$ cat src/rtl/game_pkg.sv
// Shared types and default constants for the game sequencer.
package game_pkg;

   typedef enum logic [1:0] {
      ST_MENU,
      ST_PLAYING,
      ST_CONTINUE,
      ST_FINAL
   } game_state_e;

   localparam int unsigned LIVES_INIT_DEF      = 3;
   localparam int unsigned SCORE_BITS_DEF      = 8;
   localparam int unsigned WIN_SCORE_DEF       = 20;
   localparam int unsigned CONTINUE_FRAMES_DEF = 600;
   localparam int unsigned FINAL_FRAMES_DEF    = 300;
   localparam int unsigned CNT_BITS_DEF        = 10;

   // One-hot screen flags, packed {final, continue, playing, menu}.
   function automatic logic [3:0] state_flags(input game_state_e st);
      logic [3:0] f;
      f = 4'b0000;
      unique case (st)
         ST_MENU:     f = 4'b0001;
         ST_PLAYING:  f = 4'b0010;
         ST_CONTINUE: f = 4'b0100;
         ST_FINAL:    f = 4'b1000;
      endcase
      return f;
   endfunction

endpackage

$ cat src/rtl/game_state_ctrl_countdown.sv
// Loadable frame down-counter shared by the CONTINUE and FINAL screens.
module frame_countdown #(
   parameter int unsigned CNT_BITS = 10
) (
   input  logic                clk_i,
   input  logic                rst_i,
   input  logic                load_i,
   input  logic [CNT_BITS-1:0] load_val_i,
   input  logic                tick_i,
   output logic [CNT_BITS-1:0] count_o,
   output logic                zero_o,
   output logic                last_o
);

   logic [CNT_BITS-1:0] cnt_q;

   // Load has priority over the per-frame decrement; the count parks at zero.
   always_ff @(posedge clk_i) begin
      if (rst_i) begin
         cnt_q <= '0;
      end else if (load_i) begin
         cnt_q <= load_val_i;
      end else if (tick_i && (cnt_q != '0)) begin
         cnt_q <= cnt_q - CNT_BITS'(1);
      end
   end

   assign count_o = cnt_q;
   assign zero_o  = (cnt_q == '0);
   // One frame left: the next tick brings the count to zero.
   assign last_o  = (cnt_q == CNT_BITS'(1));

endmodule

$ cat src/rtl/game_state_ctrl.sv
// Game sequencer: MENU/PLAYING/CONTINUE/FINAL with lives/score tracking.
// Screen changes are requested at any time but only committed on a frame tick.
module game_state_ctrl
   import game_pkg::*;
#(
   parameter int unsigned LIVES_INIT      = LIVES_INIT_DEF,
   parameter int unsigned SCORE_BITS      = SCORE_BITS_DEF,
   parameter int unsigned WIN_SCORE       = WIN_SCORE_DEF,
   parameter int unsigned CONTINUE_FRAMES = CONTINUE_FRAMES_DEF,
   parameter int unsigned FINAL_FRAMES    = FINAL_FRAMES_DEF,
   parameter int unsigned CNT_BITS        = CNT_BITS_DEF
) (
   input  logic                  clk_i,
   input  logic                  rst_i,
   input  logic                  frame_tick_i,
   input  logic                  start_btn_i,
   input  logic                  player_hit_i,
   input  logic                  enemy_kill_i,
   output logic                  is_menu_o,
   output logic                  is_playing_o,
   output logic                  is_continue_o,
   output logic                  is_final_o,
   output logic                  game_reset_o,
   output logic [1:0]            lives_o,
   output logic [SCORE_BITS-1:0] score_o,
   output logic [CNT_BITS-1:0]   countdown_o,
   output logic                  win_o
);

   localparam logic [SCORE_BITS-1:0] SCORE_MAX  = '1;
   localparam logic [SCORE_BITS-1:0] SCORE_WIN  = SCORE_BITS'(WIN_SCORE);
   localparam logic [1:0]            LIVES_LOAD = 2'(LIVES_INIT);
   localparam logic [CNT_BITS-1:0]   CONT_LOAD  = CNT_BITS'(CONTINUE_FRAMES);
   localparam logic [CNT_BITS-1:0]   FINAL_LOAD = CNT_BITS'(FINAL_FRAMES);

   game_state_e           state_q, state_d;
   game_state_e           tgt_q, tgt_d;
   game_state_e           new_tgt, tgt;
   logic                  pend_q, pend_d;
   logic                  start_q;
   logic [1:0]            lives_q, lives_d;
   logic [SCORE_BITS-1:0] score_q, score_d;
   logic                  win_q, win_d;
   logic                  game_reset_q, game_reset_d;
   logic [3:0]            flags_q;
   logic                  start_edge, new_req, req, commit, kill_win, lives_out;
   logic                  cnt_expire, cnt_zero, cnt_last;
   logic [CNT_BITS-1:0]   cnt_val, cnt_count;

   assign start_edge = start_btn_i & ~start_q;
   // Counter hits zero on this tick (or is already there).
   assign cnt_expire = frame_tick_i & (cnt_zero | cnt_last);

   frame_countdown #(
      .CNT_BITS (CNT_BITS)
   ) u_countdown (
      .clk_i      (clk_i),
      .rst_i      (rst_i),
      .load_i     (commit),
      .load_val_i (cnt_val),
      .tick_i     (frame_tick_i),
      .count_o    (cnt_count),
      .zero_o     (cnt_zero),
      .last_o     (cnt_last)
   );

   // Next-state: gameplay bookkeeping, transition requests and frame-aligned commit.
   always_comb begin
      state_d      = state_q;
      tgt_d        = tgt_q;
      pend_d       = pend_q;
      lives_d      = lives_q;
      score_d      = score_q;
      win_d        = win_q;
      game_reset_d = 1'b0;
      new_req      = 1'b0;
      new_tgt      = tgt_q;
      kill_win     = 1'b0;
      lives_out    = 1'b0;
      cnt_val      = '0;

      unique case (state_q)
         ST_MENU: begin
            if (start_edge) begin
               new_req = 1'b1;
               new_tgt = ST_PLAYING;
            end
         end
         ST_PLAYING: begin
            // A pending request freezes the score and lives until the commit.
            if (!pend_q) begin
               if (enemy_kill_i) begin
                  if (score_q != SCORE_MAX) score_d = score_q + SCORE_BITS'(1);
                  if (score_d == SCORE_WIN) begin
                     win_d    = 1'b1;
                     kill_win = 1'b1;
                  end
               end
               if (player_hit_i && (lives_q != 2'd0)) begin
                  lives_d   = lives_q - 2'd1;
                  lives_out = (lives_d == 2'd0);
               end
               // A win outranks running out of lives in the same cycle.
               if (kill_win) begin
                  new_req = 1'b1;
                  new_tgt = ST_FINAL;
               end else if (lives_out) begin
                  new_req = 1'b1;
                  new_tgt = ST_CONTINUE;
               end
            end
         end
         ST_CONTINUE: begin
            if (start_edge) begin
               new_req = 1'b1;
               new_tgt = ST_PLAYING;
            end else if (!pend_q && cnt_expire) begin
               new_req = 1'b1;
               new_tgt = ST_FINAL;
            end
         end
         ST_FINAL: begin
            if (start_edge || cnt_expire) begin
               new_req = 1'b1;
               new_tgt = ST_MENU;
            end
         end
      endcase

      req    = pend_q | new_req;
      tgt    = new_req ? new_tgt : tgt_q;
      commit = frame_tick_i & req;

      if (commit) begin
         state_d = tgt;
         pend_d  = 1'b0;
         unique case (tgt)
            ST_MENU: begin
               lives_d = LIVES_LOAD;
               score_d = '0;
               win_d   = 1'b0;
            end
            ST_PLAYING: begin
               lives_d      = LIVES_LOAD;
               game_reset_d = 1'b1;
               // Continuing keeps the score; a fresh game from the menu clears it.
               if (state_q == ST_MENU) begin
                  score_d = '0;
                  win_d   = 1'b0;
               end
            end
            ST_CONTINUE: cnt_val = CONT_LOAD;
            ST_FINAL:    cnt_val = FINAL_LOAD;
         endcase
      end else begin
         pend_d = req;
         tgt_d  = tgt;
      end
   end

   // State and bookkeeping registers; flags are registered from the next state
   // so they change on the cycle right after the commit edge.
   always_ff @(posedge clk_i) begin
      if (rst_i) begin
         state_q      <= ST_MENU;
         tgt_q        <= ST_MENU;
         pend_q       <= 1'b0;
         start_q      <= 1'b0;
         lives_q      <= LIVES_LOAD;
         score_q      <= '0;
         win_q        <= 1'b0;
         game_reset_q <= 1'b0;
         flags_q      <= state_flags(ST_MENU);
      end else begin
         state_q      <= state_d;
         tgt_q        <= tgt_d;
         pend_q       <= pend_d;
         start_q      <= start_btn_i;
         lives_q      <= lives_d;
         score_q      <= score_d;
         win_q        <= win_d;
         game_reset_q <= game_reset_d;
         flags_q      <= state_flags(state_d);
      end
   end

   assign is_menu_o     = flags_q[0];
   assign is_playing_o  = flags_q[1];
   assign is_continue_o = flags_q[2];
   assign is_final_o    = flags_q[3];
   assign game_reset_o  = game_reset_q;
   assign lives_o       = lives_q;
   assign score_o       = score_q;
   assign countdown_o   = cnt_count;
   assign win_o         = win_q;

endmodule

$ cat config.mk
export PLATFORM = asap7
export DESIGN_NAME = game_state_ctrl
export DESIGN_NICKNAME = d
export VERILOG_FILES = /design/src/rtl/game_pkg.sv /design/src/rtl/game_state_ctrl_countdown.sv /design/src/rtl/game_state_ctrl.sv
export SDC_FILE = /design/constraint.sdc
export NUM_CORES = 1
export LEC_CHECK = 0
export BUFFER_PORTS_ARGS = -buffer_cell BUFx2_ASAP7_75t_R
export CAP_MARGIN = 20
export CORE_ASPECT_RATIO = 0.75
export CORE_MARGIN = 1.5
export CORE_UTILIZATION = 57
export CORNER = WC
export DETAILED_ROUTE_END_ITERATION = 16
export PLACE_DENSITY = 0.81
export SKIP_CTS_REPAIR_TIMING = 1
export SYNTH_ARGS = -nofsm -noshare
export SYNTH_HDL_FRONTEND = slang
export SYNTH_SLANG_ARGS = --single-unit
$ cat constraint.sdc
# times in ps, capacitances in fF
create_clock -name clk_i -period 660 [get_ports clk_i]
set_input_delay 132 -clock clk_i [delete_from_list [all_inputs] [get_ports clk_i]]
set_output_delay 132 -clock clk_i [all_outputs]
set_load 3 [all_outputs]
$ cat asap7_excerpts/config.mk
# From asap7/config.mk (excerpt)
# A value set with ?= is a default, which the design's own settings replace.
export DONT_USE_CELLS          = *x1p*_ASAP7* *xp*_ASAP7*
export DONT_USE_CELLS          += SDF* ICG*
export MIN_ROUTING_LAYER       ?= M2
export MIN_CLK_ROUTING_LAYER   ?= M4
export MAX_ROUTING_LAYER       ?= M7
$ cat asap7_excerpts/tech.lef
# From asap7/lef/asap7_tech_1x_201209.lef (excerpt)
LAYER M1
  TYPE ROUTING ;
  DIRECTION VERTICAL ;
  PITCH 0.036 ;
  WIDTH 0.018 ;
END M1
LAYER M2
  TYPE ROUTING ;
  DIRECTION HORIZONTAL ;
  WIDTH 0.018 ;
  PITCH 0.045 0.036 ;
END M2
LAYER M3
  TYPE ROUTING ;
  DIRECTION VERTICAL ;
  PITCH 0.036 ;
  WIDTH 0.018 ;
END M3
LAYER M4
  TYPE ROUTING ;
  DIRECTION HORIZONTAL ;
  PITCH 0.048 ;
  WIDTH 0.024 ;
END M4
LAYER M5
  TYPE ROUTING ;
  DIRECTION VERTICAL ;
  PITCH 0.048 ;
  WIDTH 0.024 ;
END M5
LAYER M6
  TYPE ROUTING ;
  DIRECTION HORIZONTAL ;
  PITCH 0.064 ;
  WIDTH 0.032 ;
END M6
LAYER M7
  TYPE ROUTING ;
  DIRECTION VERTICAL ;
  PITCH 0.064 ;
  WIDTH 0.032 ;
  TYPE ROUTING ;
  DIRECTION VERTICAL ;
END M7
# From asap7/lef/asap7sc7p5t_28_R_1x_220121a.lef (excerpt)
SITE asap7sc7p5t
  CLASS CORE ;
  SIZE 0.054 BY 0.270 ;
END asap7sc7p5t
$ cat asap7_excerpts/setRC.tcl
# From asap7/setRC.tcl (excerpt)
# kohm/um and fF/um, for estimates until the routed wires are extracted.
set_layer_rc -layer M2 -resistance 4.62311E-02 -capacitance 1.84542E-01
set_layer_rc -layer M3 -resistance 3.63251E-02 -capacitance 1.53955E-01
set_layer_rc -layer M4 -resistance 2.03083E-02 -capacitance 1.89434E-01
set_layer_rc -layer M5 -resistance 1.93005E-02 -capacitance 1.71593E-01
set_layer_rc -layer M6 -resistance 1.18619E-02 -capacitance 1.76146E-01
set_layer_rc -layer M7 -resistance 1.25311E-02 -capacitance 1.47030E-01
set_wire_rc -signal -resistance 3.23151E-02 -capacitance 1.73323E-01
set_wire_rc -clock -resistance 5.13971E-02 -capacitance 1.44549E-01
$ cat asap7_excerpts/cells.lib
/* An excerpt, not the whole library; the values are those that the flow read. It holds, for a
   selection of cell families, the type with the most instances after synthesis of the first run.
   Some cells of the worst setup path after layout of the first run are included. Delay tables are
   given for some arcs of that path, cut to the rows and columns near its slews and loads. Of an
   arc's conditions, only those that set its delay on the path are kept. Further tables are
   examples, with their first few index points only. All files have the units and conditions of the
   first. Other cells, attributes and tables are omitted. */
/* asap7/lib/NLDM/asap7sc7p5t_AO_RVT_SS_nldm_211120.lib.gz */
library (asap7sc7p5t_AO_RVT_SS_nldm_211120) {
  delay_model : table_lookup;
  capacitive_load_unit (1,ff);
  leakage_power_unit : "1pW";
  time_unit : "1ps";
  voltage_unit : "1V";
  input_threshold_pct_fall : 50;
  input_threshold_pct_rise : 50;
  nom_temperature : 100;
  nom_voltage : 0.63;
  output_threshold_pct_fall : 50;
  output_threshold_pct_rise : 50;
  slew_lower_threshold_pct_fall : 10;
  slew_lower_threshold_pct_rise : 10;
  slew_upper_threshold_pct_fall : 90;
  slew_upper_threshold_pct_rise : 90;
  operating_conditions (PVT_0P63V_100C) {
    process : 1;
    temperature : 100;
    voltage : 0.63;
  }
  lu_table_template (delay_template_7x7_x1) {
    variable_1 : input_net_transition;
    variable_2 : total_output_net_capacitance;
  }
  cell (AO21x1_ASAP7_75t_R) {
    area : 0.08748;
    pin (Y) {
      direction : output;
      function : "(A1 * A2) + (B)";
      timing () {
        related_pin : "A1";
        timing_sense : positive_unate;
        timing_type : combinational;
        cell_fall (delay_template_7x7_x1) {
          index_1 ("20, 40, 80");
          index_2 ("1.44, 2.88, 5.76, 11.52");
          values ( \
            "38.566, 46.5066, 61.0042, 89.1069", \
            "44.5827, 52.5318, 67.0777, 95.1715", \
            "53.6596, 61.813, 76.6121, 104.773" \
          );
        }
      }
    }
    pin (A1) {
      direction : input;
      capacitance : 0.514506;
      rise_capacitance : 0.514506;
      fall_capacitance : 0.50706;
    }
    pin (A2) {
      direction : input;
      capacitance : 0.528252;
      rise_capacitance : 0.528014;
      fall_capacitance : 0.528252;
    }
    pin (B) {
      direction : input;
      capacitance : 0.529141;
      rise_capacitance : 0.525341;
      fall_capacitance : 0.529141;
    }
  }
}
/* asap7/lib/NLDM/asap7sc7p5t_INVBUF_RVT_SS_nldm_220122.lib.gz */
library (asap7sc7p5t_INVBUF_RVT_SS_nldm_211120) {
  lu_table_template (delay_template_7x7_x1) {
    variable_1 : input_net_transition;
    variable_2 : total_output_net_capacitance;
  }
  cell (INVx1_ASAP7_75t_R) {
    area : 0.04374;
    leakage_power () {
      value : 707.158;
    }
    pin (Y) {
      direction : output;
      function : "!A";
      timing () {
        related_pin : "A";
        timing_sense : negative_unate;
        timing_type : combinational;
        cell_fall (delay_template_7x7_x1) {
          index_1 ("40, 80, 160");
          index_2 ("1.44, 2.88");
          values ( \
            "23.5335, 31.9242", \
            "32.2549, 44.0278", \
            "43.8698, 60.0924" \
          );
        }
      }
    }
    pin (A) {
      direction : input;
      capacitance : 0.578766;
      rise_capacitance : 0.578766;
      fall_capacitance : 0.578112;
    }
  }
}
/* asap7/lib/NLDM/asap7sc7p5t_OA_RVT_SS_nldm_211120.lib.gz */
library (asap7sc7p5t_OA_RVT_SS_nldm_211120) {
  lu_table_template (delay_template_7x7_x1) {
    variable_1 : input_net_transition;
    variable_2 : total_output_net_capacitance;
  }
  cell (OA211x2_ASAP7_75t_R) {
    area : 0.11664;
    pin (Y) {
      direction : output;
      function : "(A1 * B * C) + (A2 * B * C)";
      timing () {
        related_pin : "C";
        timing_sense : positive_unate;
        timing_type : combinational;
        when : "(A1 * A2 * B)";
        cell_fall (delay_template_7x7_x1) {
          index_1 ("40, 80, 160");
          index_2 ("1.44, 2.88");
          values ( \
            "67.6786, 73.9354", \
            "82.7357, 88.9136", \
            "109.168, 115.834" \
          );
        }
      }
    }
    pin (A1) {
      direction : input;
      capacitance : 0.452518;
      rise_capacitance : 0.450054;
      fall_capacitance : 0.452518;
    }
    pin (A2) {
      direction : input;
      capacitance : 0.481403;
      rise_capacitance : 0.481403;
      fall_capacitance : 0.480953;
    }
    pin (B) {
      direction : input;
      capacitance : 0.364942;
      rise_capacitance : 0.364942;
      fall_capacitance : 0.359935;
    }
    pin (C) {
      direction : input;
      capacitance : 0.375156;
      rise_capacitance : 0.375156;
      fall_capacitance : 0.368269;
    }
  }
}
/* asap7/lib/NLDM/asap7sc7p5t_SEQ_RVT_SS_nldm_220123.lib */
library (asap7sc7p5t_SEQ_RVT_SS_nldm_220123) {
  lu_table_template (delay_template_7x7) {
    variable_1 : input_net_transition;
    variable_2 : total_output_net_capacitance;
  }
  power_lut_template (passive_power_template_7x1) {
    variable_1 : input_transition_time;
  }
  cell (DFFHQNx1_ASAP7_75t_R) {
    area : 0.2916;
    leakage_power () {
      value : 3148.24;
    }
    pin (QN) {
      direction : output;
      function : "IQN";
      timing () {
        related_pin : "CLK";
        timing_sense : non_unate;
        timing_type : rising_edge;
        cell_rise (delay_template_7x7) {
          index_1 ("40, 80");
          index_2 ("2.88, 5.76, 11.52");
          values ( \
            "101.323, 122.435, 160.434", \
            "111.686, 132.8, 170.79" \
          );
        }
      }
    }
    pin (CLK) {
      direction : input;
      capacitance : 0.446638;
      rise_capacitance : 0.446567;
      fall_capacitance : 0.446638;
      internal_power () {
        when : "(!D * !QN)";
        fall_power (passive_power_template_7x1) {
          index_1 ("5, 10");
          values ( \
            "0.451302, 0.449199" \
          );
        }
      }
    }
    pin (D) {
      direction : input;
      capacitance : 0.524726;
      rise_capacitance : 0.524726;
      fall_capacitance : 0.518657;
    }
    ff (IQN,IQNN) {
      clocked_on : "CLK";
      next_state : "!D";
    }
  }
}
/* asap7/lib/NLDM/asap7sc7p5t_SIMPLE_RVT_SS_nldm_211120.lib.gz */
library (asap7sc7p5t_SIMPLE_RVT_SS_nldm_211120) {
  lu_table_template (delay_template_7x7_x1) {
    variable_1 : input_net_transition;
    variable_2 : total_output_net_capacitance;
  }
  cell (AND2x2_ASAP7_75t_R) {
    area : 0.08748;
    leakage_power () {
      value : 2258.46;
    }
    pin (Y) {
      direction : output;
      function : "(A * B)";
    }
    pin (A) {
      direction : input;
      capacitance : 0.447496;
      rise_capacitance : 0.447496;
      fall_capacitance : 0.437154;
    }
    pin (B) {
      direction : input;
      capacitance : 0.490388;
      rise_capacitance : 0.489888;
      fall_capacitance : 0.490388;
    }
  }
  cell (NOR2x2_ASAP7_75t_R) {
    area : 0.1458;
    pin (Y) {
      direction : output;
      function : "(!A * !B)";
      timing () {
        related_pin : "A";
        timing_sense : negative_unate;
        timing_type : combinational;
        cell_rise (delay_template_7x7_x1) {
          index_1 ("40, 80");
          index_2 ("2.88, 5.76, 11.52");
          values ( \
            "27.5243, 37.4009, 55.7783", \
            "33.5723, 45.5612, 66.0357" \
          );
        }
      }
    }
    pin (A) {
      direction : input;
      capacitance : 1.81013;
      rise_capacitance : 1.75854;
      fall_capacitance : 1.81013;
    }
    pin (B) {
      direction : input;
      capacitance : 1.92722;
      rise_capacitance : 1.92722;
      fall_capacitance : 1.9247;
    }
  }
  cell (OR3x1_ASAP7_75t_R) {
    area : 0.08748;
    leakage_power () {
      value : 1201.74;
    }
    pin (Y) {
      direction : output;
      function : "(A) + (B) + (C)";
    }
    pin (A) {
      direction : input;
      capacitance : 0.549179;
      rise_capacitance : 0.549179;
      fall_capacitance : 0.548439;
    }
    pin (B) {
      direction : input;
      capacitance : 0.510903;
      rise_capacitance : 0.504309;
      fall_capacitance : 0.510903;
    }
    pin (C) {
      direction : input;
      capacitance : 0.511424;
      rise_capacitance : 0.50249;
      fall_capacitance : 0.511424;
    }
  }
  cell (OR4x2_ASAP7_75t_R) {
    area : 0.11664;
    pin (Y) {
      direction : output;
      function : "(A) + (B) + (C) + (D)";
      timing () {
        related_pin : "A";
        timing_sense : positive_unate;
        timing_type : combinational;
        cell_fall (delay_template_7x7_x1) {
          index_1 ("20, 40, 80");
          index_2 ("1.44, 2.88, 5.76");
          values ( \
            "66.2937, 73.6325, 85.0577", \
            "70.7894, 78.1117, 89.5411", \
            "81.7239, 89.0132, 100.281" \
          );
        }
      }
    }
    pin (A) {
      direction : input;
      capacitance : 0.552405;
      rise_capacitance : 0.552405;
      fall_capacitance : 0.549539;
    }
    pin (B) {
      direction : input;
      capacitance : 0.507768;
      rise_capacitance : 0.502004;
      fall_capacitance : 0.507768;
    }
    pin (C) {
      direction : input;
      capacitance : 0.505396;
      rise_capacitance : 0.498599;
      fall_capacitance : 0.505396;
    }
    pin (D) {
      direction : input;
      capacitance : 0.523285;
      rise_capacitance : 0.51394;
      fall_capacitance : 0.523285;
    }
  }
}
## Cells and area after synthesis of the first run, for the excerpt's cell types

Instances and area:

| cell type | count | area of all instances (um2) |
|---|---|---|
| INVx1 | 35 | 1.531 |
| DFFHQNx1 | 32 | 9.331 |
| AND2x2 | 18 | 1.575 |
| OR3x1 | 12 | 1.050 |
| AO21x1 | 6 | 0.525 |
| OA211x2 | 4 | 0.467 |
| NOR2x2 | 1 | 0.146 |
| OR4x2 | 1 | 0.117 |
| other types (26) | 99 | 11.241 |
| all cells | 208 | 25.982 |

## Worst setup path after layout of the first run, arc by arc

With extracted wires. A load is pins plus wire; the timer also models wire resistance, so a delay can differ from the table's value at that load.

- Path kind: register -> register
- Clock arrival at the launching flip-flop: 73.5 ps

Arcs:

| cell type | arc | edges | wire delay to the input (ps) | input transition (ps) | load capacitance (fF) | cell delay (ps) | arrival at the output (ps) |
|---|---|---|---|---|---|---|---|
| DFFHQNx1 | CLK -> QN | rise -> rise | 0.0 | 44.9 | 8.06 | 137.7 | 211.2 |
| INVx1 | A -> Y | rise -> fall | 2.7 | 133.7 | 1.78 | 43.5 | 257.4 |
| AND5x1 | C -> Y | fall -> fall | 0.1 | 48.7 | 2.30 | 54.3 | 311.8 |
| AO21x1 | A1 -> Y | fall -> fall | 0.1 | 30.2 | 3.17 | 50.9 | 362.7 |
| OR4x2 | A -> Y | fall -> fall | 0.2 | 40.0 | 4.93 | 86.0 | 448.9 |
| NOR2x2 | A -> Y | fall -> rise | 0.5 | 48.5 | 5.92 | 39.4 | 488.8 |
| AOI21x1 | A2 -> Y | rise -> fall | 0.2 | 58.9 | 5.66 | 45.9 | 534.9 |
| OA211x2 | C -> Y | fall -> fall | 1.9 | 67.1 | 0.59 | 74.2 | 611.0 |

- Arrival: 611.1 ps
- Required time: 732.9 ps
- Path slack: 121.8 ps

==> impl_metrics.csv, run 1 <==
group,metric,value,unit
setup_path,cp_data_required_time,733,ps
clock_network,cts_root_buf,"BUFx2",
timing,worstMarginPinSlew,133.7,ps
placement,preCtsSetupSlack,122.8,ps
routing,wl_m2,187,um
final_layout,multi_input_area,14.08,um^2
synthesis,synth_seq_area_share,0.3591,
floorplanning,fp-row-count,21,
final_layout,fillCellCount,246,
clock_network,clock_path_buffers,2,
placement,place_congestion,0.5077,
routing,wl_per_cell,1.624,um
setup_path,crit_type,"reg -> reg",
setup_path,startpoint_type,"register",
job,maxCapViolations,0,
global_routing,grt_pass1_wl,742,um
synthesis,yosys.area.top_type,"DFFHQNx1",
setup_path,cp.depth,7,
timing,relSlewSlack,0.5821,
floorplanning,die_x,10.80,um
synthesis,netlist_area,25.98,um^2
timing,finalCritPeriodShare,0.8155,
clock_network,clk_pin_slew,45,ps
synthesis,synth_commonest_cells,"35 x INVx1, 32 x DFFHQNx1, 18 x AND2x2, 15 x AND3x1, 12 x OR3x1",
synthesis,yosysTopAreaCellShare,0.3591,
floorplanning,start_util,0.5893,
routing,wirelength,453,um
setup_path,critical_path_buf_inv_count,1,
placement,hpwl,352.4,um
global_routing,grt_max_degree,16,
timing,max_freq,1858,MHz
synthesis,ys_top_cells_by_area,"DFFHQNx1 36%, AND2x2 6.1%, INVx1 5.9%, AND3x1 5.1%, OR3x1 4.0%",
floorplanning,core,44.09,um^2
clock_network,htree_levels,2,
setup_path,end_kind,"register",
power_and_ir_drop,pwr_density_cell,6375,mW/mm^2
synthesis,yosysUniqueCellTypes,34,
setup_path,reg2reg_to,"score_o[6]",
routing,wl_m3,203,um
setup_path,critical_path_arrival,611,ps
routing,dr_wl_m4,39,um
clock_network,cts_buffers,5,
floorplanning,ioPinCount,32,
final_layout,antenna_cells,0,
setup_path,cp_max_fo,11,
clock_network,clkSinkCount,32,
outcome,status,"completed",
floorplanning,dieArea,95.49,um^2
timing,timing.final.crit_period,538.2,ps
synthesis,synth_most_common_cell,"INVx1",
floorplanning,die_y,8.846,um
routing,via_per_inst,6.699,
routing,drt_first_pass_iters,4,
synthesis,ys_warn_count,1,
hold_path,whs_path_depth,2,
power_and_ir_drop,vdd_drop_max,2.922,mV
synthesis,synthArstFlopShare,0,
synthesis,synth-seq-cells,32,
setup_path,reg2reg_from,"state_q[0]",
final_layout,drive_above_1_share,0.3586,
hold_path,hold-path-endpoint,"start_q",
routing,detail_route.iter0.violations,16,
routing,routed.top_layer,"M6",
timing,tns,0,ps
timing,rsz0062_at_grt,"false",
hold_path,hold_start,"start_btn_i",
timing,finalHoldViolations,0,
final_layout,fin_nets,242,
synthesis,netlist_instances,208,
clock_network,clock_latency,74,ps
setup_path,crit_slowest_cell,"DFFHQNx1",
routing,ant_nets,0,
final_layout,final-seq-area,9.331,um^2
global_routing,grt_overflow,0,
timing,setup_viol,0,
global_routing,grt_pass1_vias,1687,
hold_path,holdCritPathClass,"in -> reg",
synthesis,synth.avg_cell_area,0.1249,um^2
final_layout,area_growth,11.84,%
setup_path,r2r_cells,7,
timing,clock_skew,7.451,ps
setup_path,worstPathCellList,"INVx1 > AND5x1 > AO21x1 > OR4x2 > NOR2x2 > AOI21x1 > OA211x2",
routing,vias,1869,
setup_path,rrSetupSlack,122,ps
setup_path,cp_top_family,"simple AND/OR/NAND/NOR gates",
routing,drc_errors,0,
timing,fin_ws,121.8,ps
synthesis,syn_nets,214,
timing,final-max-slew-violation-count,0,
setup_path,crit_path_max_incr_delay,138,ps
placement,portBuffers,31,
synthesis,dominantRegCellSynth,"DFFHQNx1",
power_and_ir_drop,p_leak,356.1,nW
global_routing,gr-usage-all-layers,0.05988,
clock_network,cts_tree,"done",
## final cells by class
type,instances,share of cell area
clock buffers,8,0.02158
inverters,35,0.05268
multi-input cells,131,0.4847
flip-flops and latches,32,0.3211
well taps,42,0.04215
repair buffers,31,0.07777
## layer usage
metal,vias to the layer above,global-route usage
M1,762,-
M2,973,0.1413
M3,103,0.1076
M4,28,0.02171
M5,3,0.02349
M6,0,0
M7,-,0
## where the power goes
group / switching [W] / total (W) / internal, W
registers: 0.00000931 / 0.0000686 / 0.0000592
clock network: 0.0000143 / 0.0000247 / 0.0000105
logic: 0.0000454 / 0.0000919 / 0.0000463
## worst register-to-register path, delay by kind of cell, from the launching register on
kind,cells,stage delay (ps)
AND/OR/NAND/NOR,3,180
AO/OA/AOI/OAI,3,173
flip-flops,1,138
buffers and inverters,1,46
## cell families (layout without fill, tap and decap cells)
family                    Yosys count  count (layout)  synth area share
AOI/OAI and AO/OA                  40              40            0.1958
xor gates and xnor gates            5               5           0.03086
buffers and inverters              45              74           0.09877
DFF                                32              32            0.3591
and+or+nand+nor                    86              86            0.3154
## through the flow
stage	std cells	power, W	cell area (um^2)	util	hold WS (ps)
2_1_floorplan	208	0.0001502	25.98	-	95.97
3_3_place_gp	271	0.0001620	28.43	0.6448	102.5
3_5_place_dp	271	0.0001624	28.43	0.6448	100.1
4_1_cts	279	0.0001859	29.06	0.6591	85.51
5_1_grt	279	0.0001922	29.06	0.6591	80.49
6_report	279	0.0001852	29.06	0.6591	87.11
## flip-flops by register name, summed over array words and instances, names as in the netlist
register	count
start_q	1
state_q	2
win_o	1
lives_o	2
tgt_q	2
flags_q	4
pend_q	1
game_reset_o	1
u_countdown.count_o	10
score_o	8
## how the worst max path moves through the flow
stage	start	endpoint	slack [ps]
floorplan	u_countdown.count_o[6]	score_o[1]	169
global placement	frame_tick_i	score_o[6]	126
detailed placement	frame_tick_i	score_o[6]	123
CTS	state_q[0]	score_o[6]	123
global route	state_q[0]	score_o[6]	98
finish	state_q[0]	score_o[6]	122
## placed cells by master (no fill, tap or decap), types with 6 or more instances in the layout
cell type  instances
AO21x1             6
AND3x1            15
DFFHQNx1          32
OR2x2              6
NOR2x1             9
OA21x2             7
INVx1             35
AND2x2            18
AND4x1             7
NAND2x1            6
BUFx2             38
OR3x1             12
(Power assumes the default switching activity.)
==> run 2: changes to the inputs <==
CORE_UTILIZATION = 51   (was 57)
PLACE_DENSITY = 0.77   (was 0.81)
clock period = 460 ps   (was 660 ps; I/O delays follow)
==> run 2 against run 1 <==
Net effect:
- highest routed layer unchanged
- via count grew 6.6%
- final cell count is 15% higher
- final area rose by 12%
- non-clock buffer count up 39
- utilization rose by 0.57 points
- power up 62%
- sequential power rose by 33%
- critical path depth up 1
- worst setup slack lost 120 ps
- hold slack got worse by 46 ps
- routed wire length is 5.5% higher
- sequential cell count unchanged
==> impl_metrics.csv, run 2 (synthesized netlist as in run 1, its figures left out) <==
group,metric,value,unit
power_and_ir_drop,p_leak,421.7,nW
clock_network,clkSinkCount,32,
timing,finalHoldViolations,0,
routing,wl_per_cell,1.494,um
timing,clock_skew,8.800,ps
routing,wirelength,478,um
setup_path,worstPathCellList,"AND4x2 > AND4x1 > OAI21x1 > AO221x1 > AO32x2 > BUFx2 > OA21x2 > NOR2x1",
placement,place_area,31.11,um^2
timing,worstMarginPinSlew,103.4,ps
final_layout,layout_commonest_cell,"BUFx2",
power_and_ir_drop,p_total,0.0002994,W
floorplanning,die_y,9.181,um
timing,setup_viol,0,
placement,place_congestion,0.4935,
power_and_ir_drop,pwr_density_cell,9237,mW/mm^2
final_layout,multi_input_area,14.11,um^2
timing,finalCritPeriodShare,0.9957,
final_layout,final_cell_mix,"70 x BUFx2, 33 x INVx1, 32 x DFFHQNx1, 18 x AND2x2, 15 x AND3x1",
routing,via_per_inst,6.228,
floorplanning,die_x,11.24,um
routing,ant_nets,0,
placement,portBuffers,31,
setup_path,crit_path_max_incr_delay,93,ps
setup_path,end_kind,"register",
final_layout,largest_reg_flops,10,
final_layout,fillCellCount,271,
final_layout,post-route-util,0.6648,
setup_path,crit_slowest_cell,"DFFHQNx1",
clock_network,clock_path_buffers,2,
routing,drt_first_pass_iters,4,
global_routing,grt_pass1_wl,783,um
routing,drc_errors,0,
outcome,status,"completed",
global_routing,grt_pass1_vias,1800,
floorplanning,ioPinCount,32,
floorplanning,start_util,0.5329,
final_layout,final-seq-area,9.331,um^2
timing,timing.final.crit_period,458.0,ps
timing,finalHoldWorstSlack,41.10,ps
final_layout,antenna_cells,0,
timing,rsz0062_at_grt,"true",
final_layout,area_growth,24.75,%
setup_path,cp_data_required_time,516,ps
power_and_ir_drop,vdd_drop_max,5.075,mV
floorplanning,core,48.76,um^2
global_routing,gr-usage-all-layers,0.05776,
global_routing,m3_usage,0.09755,
final_layout,final_area,32.41,um^2
timing,max_freq,2183,MHz
floorplanning,fp-row-count,22,
setup_path,critical_path_arrival,514,ps
clock_network,cts_root_buf,"BUFx2",
timing,final-max-slew-violation-count,0,
clock_network,clock_latency,77,ps
global_routing,grt_overflow,0,
routing,detail_route.iter0.violations,68,
routing,vias,1993,
setup_path,crit_type,"reg -> reg",
timing,relSlewSlack,0.6768,
global_routing,m4_usage,0.02215,
setup_path,cp_max_fo,5,
placement,hpwl,382.1,um
clock_network,htree_levels,2,
final_layout,fin_nets,281,
hold_path,holdCritPathClass,"in -> reg",
global_routing,use_m2,0.1404,
global_routing,busiest_layer,"M2",
clock_network,cts_tree,"done",
job,maxCapViolations,0,
setup_path,startpoint_type,"register",
floorplanning,dieArea,103.2,um^2
clock_network,cts_buffers,5,
clock_network,clk_pin_slew,50,ps
global_routing,grt_max_degree,14,
final_layout,drive_above_1_share,0.4638,
run 2: cell count changes in the layout (fill, tap and decap cells not counted), sizes merged:
| cell | before | now |
|---|---|---|
| BUF | 39 | 78 |
run 2: path summary, 6_finish.rpt:
kind                     startpoint         end  slack, ps  cells after the start
max          u_countdown.count_o[6]    tgt_q[0]          2                      8
min                     start_btn_i     start_q         41                      2
min reg2reg              score_o[7]  score_o[7]        112                      2
max reg2reg  u_countdown.count_o[6]    tgt_q[0]          2                      8
run 2: worst max-delay path, delay by kind of cell (launching register included):
kind	cells	cell delay (ps)
AO/OA/AOI/OAI	4	171
flip-flops	1	93
AND/OR/NAND/NOR	3	134
buffers and inverters	1	37
run 2: power breakdown:
group	switching, W	internal, W	total (W)
Sequential	0.00000629	0.0000849	0.0000912
Combinational	0.0000770	0.0000828	0.000160
Clock	0.0000221	0.0000259	0.0000480
run 2: final cells by class:
type	instances	share of cell area
Multi-Input combinational cell	131	0.4354
Tap cell	44	0.03959
Timing Repair Buffer	70	0.1615
Inverter	35	0.04813
Clock buffer	8	0.02744
Sequential cell	32	0.2879
run 2: stage by stage:
| stage | std cells | setup TNS [ps] | worst slack, ps |
|---|---|---|---|
| after floorplan | 208 | -85.50 | -31.41 |
| after global placement | 308 | -0.5206 | -0.5206 |
| after detailed placement | 308 | -10.13 | -7.033 |
| after CTS | 316 | -17.09 | -9.850 |
| after global routing | 320 | -21.88 | -6.442 |
| final | 320 | 0 | 1.971 |
run 2: routing by layer:
layer,wire length [um],vias to the layer above
M3,200,105
M2,204,1021
M7,0,-
M4,47,23
M5,22,4
M6,3,0
M1,-,840
